[src/rtl/mram_ctrl_pkg.sv]
// Shared types and default timing for the MRAM strobe sequencer.
package mram_ctrl_pkg;

    typedef enum logic [2:0] {
        ST_IDLE,
        ST_SETUP,
        ST_RD_ACC,
        ST_RD_DONE,
        ST_WR_PULSE,
        ST_WR_HOLD,
        ST_RECOVER
    } state_t;

    localparam int DEF_AW       = 12;
    localparam int DEF_DW       = 16;
    localparam int DEF_RD_WAIT  = 3;
    localparam int DEF_WR_PULSE = 3;
    localparam int DEF_SETUP    = 1;
    localparam int DEF_RECOVER  = 1;
    localparam int CNT_W        = 8;

    // Request record at the default bus widths.
    typedef struct packed {
        logic              we;
        logic [DEF_AW-1:0] addr;
        logic [1:0]        be;
        logic [DEF_DW-1:0] wdata;
    } req_t;

endpackage

[src/rtl/mram_rr_arb2.sv]
// Two-way arbiter: port 0 preferred, but port 1 wins after it has lost once to port 0.
module mram_rr_arb2 (
    input  logic       SIM_CLK,
    input  logic       SIM_RST,
    input  logic       en,
    input  logic [1:0] req,
    output logic       gnt,
    output logic [1:0] ready
);

    logic p1_wait;

    always_comb begin
        gnt   = req[1] & (~req[0] | p1_wait);
        ready = 2'b00;
        if (en && (req != 2'b00))
            ready = gnt ? 2'b10 : 2'b01;
    end

    // Set when port 0 is granted over a pending port 1; any other grant clears it.
    always_ff @(posedge SIM_CLK or posedge SIM_RST) begin
        if (SIM_RST)
            p1_wait <= 1'b0;
        else if (en && (req != 2'b00))
            p1_wait <= ~gnt & req[1];
    end

endmodule

[src/rtl/mram_seq_ctrl.sv]
// Sequences MRAM E_n/G_n/W_n/LB_n/UB_n, address and DQ for two requesters.
// Optional write protection above wp_base is enabled by defining MRAM_WRITE_PROTECT_EN.
module mram_seq_ctrl
    import mram_ctrl_pkg::*;
#(
    parameter int AW       = DEF_AW,
    parameter int DW       = DEF_DW,
    parameter int RD_WAIT  = DEF_RD_WAIT,
    parameter int WR_PULSE = DEF_WR_PULSE,
    parameter int SETUP    = DEF_SETUP,
    parameter int RECOVER  = DEF_RECOVER
) (
    input  logic          SIM_CLK,
    input  logic          SIM_RST,
    input  logic          req0_valid,
    input  logic          req0_we,
    input  logic [AW-1:0] req0_addr,
    input  logic [DW-1:0] req0_wdata,
    input  logic [1:0]    req0_be,
    output logic          req0_ready,
    output logic          rsp0_valid,
    output logic [DW-1:0] rsp0_rdata,
    input  logic          req1_valid,
    input  logic          req1_we,
    input  logic [AW-1:0] req1_addr,
    input  logic [DW-1:0] req1_wdata,
    input  logic [1:0]    req1_be,
    output logic          req1_ready,
    output logic          rsp1_valid,
    output logic [DW-1:0] rsp1_rdata,
    output logic [AW-1:0] mem_a,
    output logic          mem_e_n,
    output logic          mem_g_n,
    output logic          mem_w_n,
    output logic          mem_lb_n,
    output logic          mem_ub_n,
    output logic [DW-1:0] mem_dq_out,
    output logic          mem_dq_oe,
    input  logic [DW-1:0] mem_dq_in,
    output logic          busy
`ifdef MRAM_WRITE_PROTECT_EN
   ,input  logic [AW-1:0] wp_base,
    output logic          wp_err
`endif
);

    typedef struct packed {
        logic          we;
        logic [AW-1:0] addr;
        logic [1:0]    be;
        logic [DW-1:0] wdata;
    } rec_t;

    localparam logic [CNT_W-1:0] SETUP_LD = CNT_W'((SETUP   > 0) ? SETUP   - 1 : 0);
    localparam logic [CNT_W-1:0] RD_LD    = CNT_W'((RD_WAIT > 0) ? RD_WAIT - 1 : 0);
    localparam logic [CNT_W-1:0] WR_LD    = CNT_W'((WR_PULSE > 0) ? WR_PULSE - 1 : 0);
    localparam logic [CNT_W-1:0] REC_LD   = CNT_W'((RECOVER > 0) ? RECOVER - 1 : 0);

    state_t           state, nxt;
    logic [CNT_W-1:0] cnt, cnt_nxt;
    rec_t             win;
    logic             we_q, owner_q, wp_q, wp_hit;
    logic [1:0]       be_q, ready, act_be;
    logic             gnt, arb_en, take, act_we, act_wp, in_acc;

    assign arb_en = (state == ST_IDLE) & ~SIM_RST;

    mram_rr_arb2 u_arb (
        .SIM_CLK (SIM_CLK),
        .SIM_RST (SIM_RST),
        .en      (arb_en),
        .req     ({req1_valid, req0_valid}),
        .gnt     (gnt),
        .ready   (ready)
    );

    assign take       = |ready;
    assign req0_ready = ready[0];
    assign req1_ready = ready[1];
    assign win        = gnt ? {req1_we, req1_addr, req1_be, req1_wdata}
                            : {req0_we, req0_addr, req0_be, req0_wdata};

`ifdef MRAM_WRITE_PROTECT_EN
    assign wp_hit = win.we & (win.addr >= wp_base);
    assign wp_err = (state == ST_WR_HOLD) & wp_q;
`else
    assign wp_hit = 1'b0;
`endif

    always_comb begin
        nxt     = state;
        cnt_nxt = cnt;
        unique case (state)
            ST_IDLE: if (take) begin
                if (wp_hit) nxt = ST_WR_HOLD;
                else if (SETUP > 0) begin nxt = ST_SETUP; cnt_nxt = SETUP_LD; end
                else if (win.we) begin nxt = ST_WR_PULSE; cnt_nxt = WR_LD; end
                else begin nxt = ST_RD_ACC; cnt_nxt = RD_LD; end
            end
            ST_SETUP: begin
                if (cnt != '0) cnt_nxt = cnt - 1'b1;
                else if (we_q) begin nxt = ST_WR_PULSE; cnt_nxt = WR_LD; end
                else begin nxt = ST_RD_ACC; cnt_nxt = RD_LD; end
            end
            ST_RD_ACC: begin
                if (cnt != '0) cnt_nxt = cnt - 1'b1;
                else nxt = ST_RD_DONE;
            end
            ST_WR_PULSE: begin
                if (cnt != '0) cnt_nxt = cnt - 1'b1;
                else nxt = ST_WR_HOLD;
            end
            ST_RD_DONE, ST_WR_HOLD: begin
                nxt     = (RECOVER > 0) ? ST_RECOVER : ST_IDLE;
                cnt_nxt = REC_LD;
            end
            ST_RECOVER: begin
                if (cnt != '0) cnt_nxt = cnt - 1'b1;
                else nxt = ST_IDLE;
            end
            default: nxt = ST_IDLE;
        endcase
    end

    // Strobes are registered from the next state so they change only on clock edges.
    always_comb begin
        act_we = (state == ST_IDLE) ? win.we : we_q;
        act_be = (state == ST_IDLE) ? win.be : be_q;
        act_wp = (state == ST_IDLE) ? wp_hit : wp_q;
        in_acc = (nxt != ST_IDLE) && (nxt != ST_RECOVER) && !act_wp;
    end

    always_ff @(posedge SIM_CLK or posedge SIM_RST) begin
        if (SIM_RST) begin
            state      <= ST_IDLE;
            cnt        <= '0;
            we_q       <= 1'b0;
            be_q       <= 2'b00;
            owner_q    <= 1'b0;
            wp_q       <= 1'b0;
            mem_e_n    <= 1'b1;
            mem_g_n    <= 1'b1;
            mem_w_n    <= 1'b1;
            mem_lb_n   <= 1'b1;
            mem_ub_n   <= 1'b1;
            mem_dq_oe  <= 1'b0;
            mem_a      <= '0;
            mem_dq_out <= '0;
            rsp0_rdata <= '0;
            rsp1_rdata <= '0;
        end else begin
            state     <= nxt;
            cnt       <= cnt_nxt;
            mem_e_n   <= ~in_acc;
            mem_g_n   <= ~(nxt == ST_RD_ACC);
            mem_w_n   <= ~(nxt == ST_WR_PULSE);
            mem_lb_n  <= ~(in_acc & act_be[0]);
            mem_ub_n  <= ~(in_acc & act_be[1]);
            mem_dq_oe <= in_acc & act_we;
            if (take) begin
                we_q       <= win.we;
                be_q       <= win.be;
                owner_q    <= gnt;
                wp_q       <= wp_hit;
                mem_a      <= win.addr;
                mem_dq_out <= win.wdata;
            end
            if ((state == ST_RD_ACC) && (cnt == '0)) begin
                if (owner_q) rsp1_rdata <= mem_dq_in;
                else         rsp0_rdata <= mem_dq_in;
            end
        end
    end

    assign rsp0_valid = ((state == ST_RD_DONE) || (state == ST_WR_HOLD)) && !owner_q;
    assign rsp1_valid = ((state == ST_RD_DONE) || (state == ST_WR_HOLD)) &&  owner_q;
    assign busy       = (state != ST_IDLE);

endmodule
[config.mk]
export PLATFORM = ihp-sg13g2
export DESIGN_NAME = mram_seq_ctrl
export DESIGN_NICKNAME = d
export VERILOG_FILES = /design/src/rtl/mram_ctrl_pkg.sv /design/src/rtl/mram_rr_arb2.sv /design/src/rtl/mram_seq_ctrl.sv
export SDC_FILE = /design/constraint.sdc
export NUM_CORES = 1
export LEC_CHECK = 0
export ABC_CLOCK_PERIOD_IN_PS = 2800
export BUFFER_PORTS_ARGS = -buffer_cell sg13g2_buf_2
export CORE_ASPECT_RATIO = 0.8
export CORE_MARGIN = 17
export CORE_UTILIZATION = 50
export CTS_BUF_LIST = sg13g2_buf_16
export CTS_CLUSTER_DIAMETER = 50
export DETAILED_ROUTE_END_ITERATION = 8
export PLACE_DENSITY = 0.81
export SKIP_CTS_REPAIR_TIMING = 1
export SLEW_MARGIN = 15
export SYNTH_ARGS = -nofsm -noshare
export SYNTH_HDL_FRONTEND = slang
export SYNTH_HIERARCHICAL = 1
export SYNTH_SLANG_ARGS = --single-unit
[constraint.sdc]
create_clock -name SIM_CLK -period 2.8 [get_ports SIM_CLK]
set_input_delay 0.56 -clock SIM_CLK [delete_from_list [all_inputs] [get_ports SIM_CLK]]
set_output_delay 0.56 -clock SIM_CLK [all_outputs]
set_load 0.01 [all_outputs]
==> results of run 1 <==
-- state kept, by name, summed over array words and instances (netlist names) --
name	cells
be_q	2
cnt	8
mem_a	12
mem_dq_oe	1
mem_dq_out	16
mem_e_n	1
mem_g_n	1
mem_lb_n	1
mem_ub_n	1
mem_w_n	1
owner_q	1
rsp0_rdata	16
rsp1_rdata	16
state	3
u_arb/p1_wait	1
we_q	1
-- metrics by stage --
stage               hold slack, ns  power, uW  instance area (sq um)
finish                       0.279       5080                   9170
detailed placement           0.277       3800                   8320
CTS                          0.284       5100                   9170
global route                 0.295       5310                   9170
global placement             0.272       3750                   8320
floorplan                    0.266       3230                   6850
-- final timing paths --
check / to / slack [ns] / depth (start not counted)
min reg2reg: mem_dq_out[6] / 0.28 / 2
max in group asynchronous: rsp0_rdata[5] / 1.36 / 5
max reg2reg: cnt[6] / 0.91 / 11
min: mem_dq_out[6] / 0.28 / 2
max: cnt[6] / 0.91 / 11
min in group asynchronous: u_arb/p1_wait / 0.56 / 2
-- synthesized netlist by cell type (5+ instances only) --
cell type,n
a21oi_1,39
mux2_2,6
o21ai_1,50
nor2b_1,34
inv_1,13
buf_1,15
and2_1,8
nand3_1,6
dfrbpq_1,82
nand2b_1,5
nor2_1,11
nand2_1,44
mux2_1,28
-- where the power goes --
part / total (uW) / internal (uW) / switching (uW)
registers: 2510 / 2310 / 193
clock network: 1280 / 890 / 388
logic: 1290 / 617 / 678
-- critical path: stages (launching register included) --
cell	delay [ns]
dfrbpq_1	0.24
nor3_1	0.20
inv_1	0.10
nor2_1	0.12
nand2_1	0.07
a21oi_1	0.13
nor2_1	0.16
a21oi_1	0.10
a221oi_1	0.15
buf_1	0.17
nand2b_2	0.19
o21ai_1	0.12
-- layer usage --
| layer | global-route usage, % | up-vias | routed length, um |
|---|---|---|---|
| Metal5 | 0 | - | 0 |
| Metal4 | 0.117 | 0 | 287 |
| Metal3 | 12.5 | 56 | 5890 |
| Metal2 | 24.1 | 1521 | 8920 |
| Metal1 | - | 1705 | - |
-- final cells by class --
class	instances	area (sq um)
clock buffer	17	771
clock inverter	14	76.2
timing repair buffer	191	1660
sequential	82	4020
inverter	13	70.8
multi-input combinational	251	2570
fill	593	4110
-- cells by family after synthesis --
family,after synthesis,synth area share [%]
simple gates,121,15.4
compound gates,95,12.8
flops,82,58.7
mux,34,9.17
buf+inv,33,3.74
xor+xnor,1,0.212
==> metrics, run 1 <==
core area 13300 sq um; Synth warnings 4; H-tree depth 4; Seq/Total Area, Yosys 58.7%; final slew viol count 0; worst clock skew 0.00543 ns; routed via count 3282; Final Critical Period 1.89 ns; top post-synthesis cells by area dfrbpq_1 (59%), mux2_1 (7.4%), o21ai_1 (6.6%), a21oi_1 (5.2%), nand2_1 (4.7%); crit path capture type register; Worst Setup Start Kind register; MaxCap Viol Count 0; fin cells 568; Port Buf Inserts 152; first-pass GRT wire length 23.0 mm; Vias per Instance 5.78; Routed wire per std cell 26.6 um; drt drc 0; Fin. Hold Viols 0; Arrival @ worst endpoint 1.95 ns; final worst path period share 67.3%; Worst-Margin Slew 0.310 ns; Starting Density 51.6%; Remaining Overflow, GRT 0; Iter 0 DRT Violations 181; pins over their fanout limit 1; area of the mapped netlist 6850 sq um; failing checks max-fanout violations; share of cells above drive strength 1 32.0%; Synth Instances 366; standard-cell rows 27; CP max FO 8; Worst Slack Setup Final 0.915 ns; largest net degree at the start of global routing 17; vias in the first global route 3287; FMAX 0.530 GHz; setup TNS 0 ns; pwr dens 554 nW/um^2; post-synthesis average cell area 18.7 sq um; initial antenna violation count 0; # Taps 0; Mapped Nets 448; die footprint 22900 sq um; status complete, but fails checks; top-area cell type share of the netlist area 58.7%; worst hold start mem_dq_out[6]; commonest non-fill, non-tap cells in the layout buf_2 (152), dfrbpq_1 (82), o21ai_1 (50); total CTS buffers 17; LEAKAGE 0.336 uW; Die Y-Extent 139 um; post-route ant nets 0; HPWL Detailed 12.1 mm; Antenna Cells 0; overall routed net length 15.1 mm; CP Launch Point state[1]; reg2reg start state[1]; Worst-Skew Late Latency 0.21 ns; most common cell after layout, fill and taps aside buf_2; Nets 638; Ports 153; Area Overhead vs Synth 34.0%; top cell type by total area after synthesis dfrbpq_1; Yosys cell types 26; CTS sink count 82; RePlAce Congestion 0.515; post-layout util 69.1%; CTS Buffer Depth 2; Max-slew headroom 87.6%; pre-CTS setup slack 0.817 ns; CTS tree built; hold crit path type register to register; Tot GR Track Use 8.87%; CTS Root Cell buf_16; Die Wd 165 um; clk slew on worst S/H paths 0.02 ns; final setup vio count 0; TritonRoute pass-1 iters 4; ys flop type dfrbpq_1; RSZ-0062 raised after global routing no; FF+latch count, synth 82; Worst Path Required 2.87 ns; Worst VDD drop 3.83 mV; Cell Count Post-Placement 537; Setup CP Type register to register
No activity file was read; power rests on OpenSTA's default activity.
==> inputs of run 2 (changes only) <==
- ABC_CLOCK_PERIOD_IN_PS: 2800 -> 1900
- clock period: 2.8 -> 1.9 ns (I/O delays scaled with it)
==> run 2 against run 1 <==
The run still ends with max-fanout violations unresolved. First-iteration DRC count rose by 1.7%. Wire length rose by 1.7%. Via count rose by 0.21%. Setup slack worse by 0.65 ns. Clock skew increased by 0.0035 ns. Final area rose by 0.73%.
==> metrics, run 2 (synthesis gave the netlist of run 1 again) <==
status complete, but fails checks; failing checks max-fanout violations; Tot GR Track Use 9.10% (+0.23 points); Port Buf Inserts 152 (unchanged); overall routed net length 15.4 mm (+1.7%); # Taps 0 (unchanged); clk slew on worst S/H paths 0.02 ns (about the same); pins over their fanout limit 1 (unchanged); Fin. Hold Viols 0 (unchanged); CP most frequent cell buf_1; HPWL Detailed 12.4 mm (+3.3%); drt drc 0 (unchanged); Ports 153 (unchanged); MaxCap Viol Count 0 (unchanged); Max-slew headroom 89.0% (+1.4 points); Comb power frac 25.8% (+0.3 points); Pwr Total 7520 uW (+48%); Worst Slack Setup Final 0.268 ns (-0.646 ns); share of cells above drive strength 1 31.9% (-0.098 points); Setup CP Type register to register; Worst Setup Start Kind register; TritonRoute pass-1 iters 4 (unchanged); total CTS buffers 17 (unchanged); FMAX 0.613 GHz (+16%); routed via count 3289 (+0.21%); pre-CTS setup slack 0.220 ns (-0.597 ns); Crit-path slowest cell dfrbpq_1; post-layout util 69.6% (+0.51 points); core area 13300 sq um (unchanged); Vias per Instance 5.71 (-1.2%); Area Overhead vs Synth 34.9%; most common cell after layout, fill and taps aside buf_2; CTS Buffer Depth 2 (unchanged); Antenna Cells 0 (unchanged); LEAKAGE 0.327 uW (-2.6%); CP max FO 8 (unchanged); first-pass GRT wire length 23.4 mm (+2.0%); part of the power in the clock network 25.2% (about the same); switching power share of the total 25.0% (+0.22 points); crit path capture type register; CP cell instances nor3_2 > inv_1 > nor2_1 > nand2_1 > nor2b_1 > nor2_1 > buf_1 > buf_1 > buf_1 > nand2_1 > o21ai_1; DP Area 8380 sq um (+0.72%); hold crit path type register to register; RePlAce Congestion 0.513 (-0.33%); Worst-Margin Slew 0.276 ns (-0.0344 ns); Seq pwr share 49.0% (-0.3 points); Die Y-Extent 139 um (unchanged); final worst path period share 85.9% (+19 points); Starting Density 51.6% (unchanged); Int Power 5640 uW (+48%); Arrival @ worst endpoint 1.71 ns (-0.24 ns); setup TNS 0 ns (unchanged); final slew viol count 0 (unchanged); final setup vio count 0 (unchanged); CTS tree built; NetSw 1880 uW (+49%); Worst Path Required 1.98 ns (-0.89 ns); largest net degree at the start of global routing 17 (unchanged); Top Registers mem_dq_out (16), rsp0_rdata (16), rsp1_rdata (16); Die Wd 165 um (unchanged); die footprint 22900 sq um (unchanged); Routed wire per std cell 26.7 um (+0.34%); Worst-Skew Late Latency 0.21 ns (about the same); standard-cell rows 27 (unchanged); Remaining Overflow, GRT 0 (unchanged); pwr dens 814 nW/um^2 (+47%); initial antenna violation count 0 (unchanged); commonest non-fill, non-tap cells in the layout buf_2 (152), dfrbpq_1 (82), o21ai_1 (50); H-tree depth 4 (unchanged); Final Critical Period 1.63 ns (-0.254 ns); Iter 0 DRT Violations 184 (+1.7%); vias in the first global route 3290 (+0.091%); RSZ-0062 raised after global routing no; design area 9240 sq um (+0.73%); Nets 646 (+1.3%); CTS Root Cell buf_16; post-route ant nets 0 (unchanged); Worst VDD drop 11.8 mV (+210%); Worst path max stage delay 0.23 ns (about the same); worst clock skew 0.00897 ns (+0.00354 ns); CTS sink count 82 (unchanged)
-- run 2: cell count changes in the layout (fill, tap and decap cells not counted) --
cell	previous run	this run
nor3_2	3	4
buf_1	39	47
nor3_1	2	1
inv_1	27	26
inv_2	0	1
-- run 2: final cells by class --
class                   instances  area (sq um)
flip-flops and latches         82          4020
clock buffers                  17           771
clock inverters                14          76.2
inverters                      13          72.6
multi-input cells             251          2580
fillers                       607          4040
repair buffers                199          1720
-- run 2: path summary, 6_finish.rpt --
kind,from,endpoint,slack [ns],depth (start not counted)
setup / recovery,state[1],mem_dq_out[0],0.27,11
hold / removal,mem_a[0],mem_a[0],0.28,2
setup reg to reg,state[1],mem_dq_out[0],0.27,11
hold reg to reg,mem_a[0],mem_a[0],0.28,2
max in group asynchronous,SIM_RST,rsp1_rdata[4],0.98,4
min in group asynchronous,SIM_RST,u_arb/p1_wait,0.39,2
-- run 2: critical path: cells and delay by family, from the launching register on --
kind	cells	cell delay [ns]
simple gates	6	0.66
flops	1	0.23
compound gates	1	0.06
buf+inv	4	0.56
-- run 2: layer usage --
metal / vias up / GRT usage (%) / part of all wire (%) / wire length, um
Metal2: 1519 / 25.3 / 59 / 9080
Metal3: 52 / 12.4 / 39 / 5940
Metal1: 1718 / - / - / -
Metal4: 0 / 0 / 2.2 / 335
Metal5: - / 0 / 0 / 0
-- run 2: power groups by stage --
stage               Combinational [uW]  Clock [uW]  Sequential (uW)
global route                      2140        1970             3750
finish                            1940        1890             3680
CTS                               1950        1910             3690
detailed placement                1930           0             3700
floorplan                          987           0             3760
global placement                  1870           0             3670
-- run 2: stage by stage --
stage,std cells,hold slack (ns)
4_1_cts,576,0.283
2_1_floorplan,366,0.266
3_5_place_dp,545,0.277
3_3_place_gp,545,0.270
6_report,576,0.281
5_1_grt,576,0.297
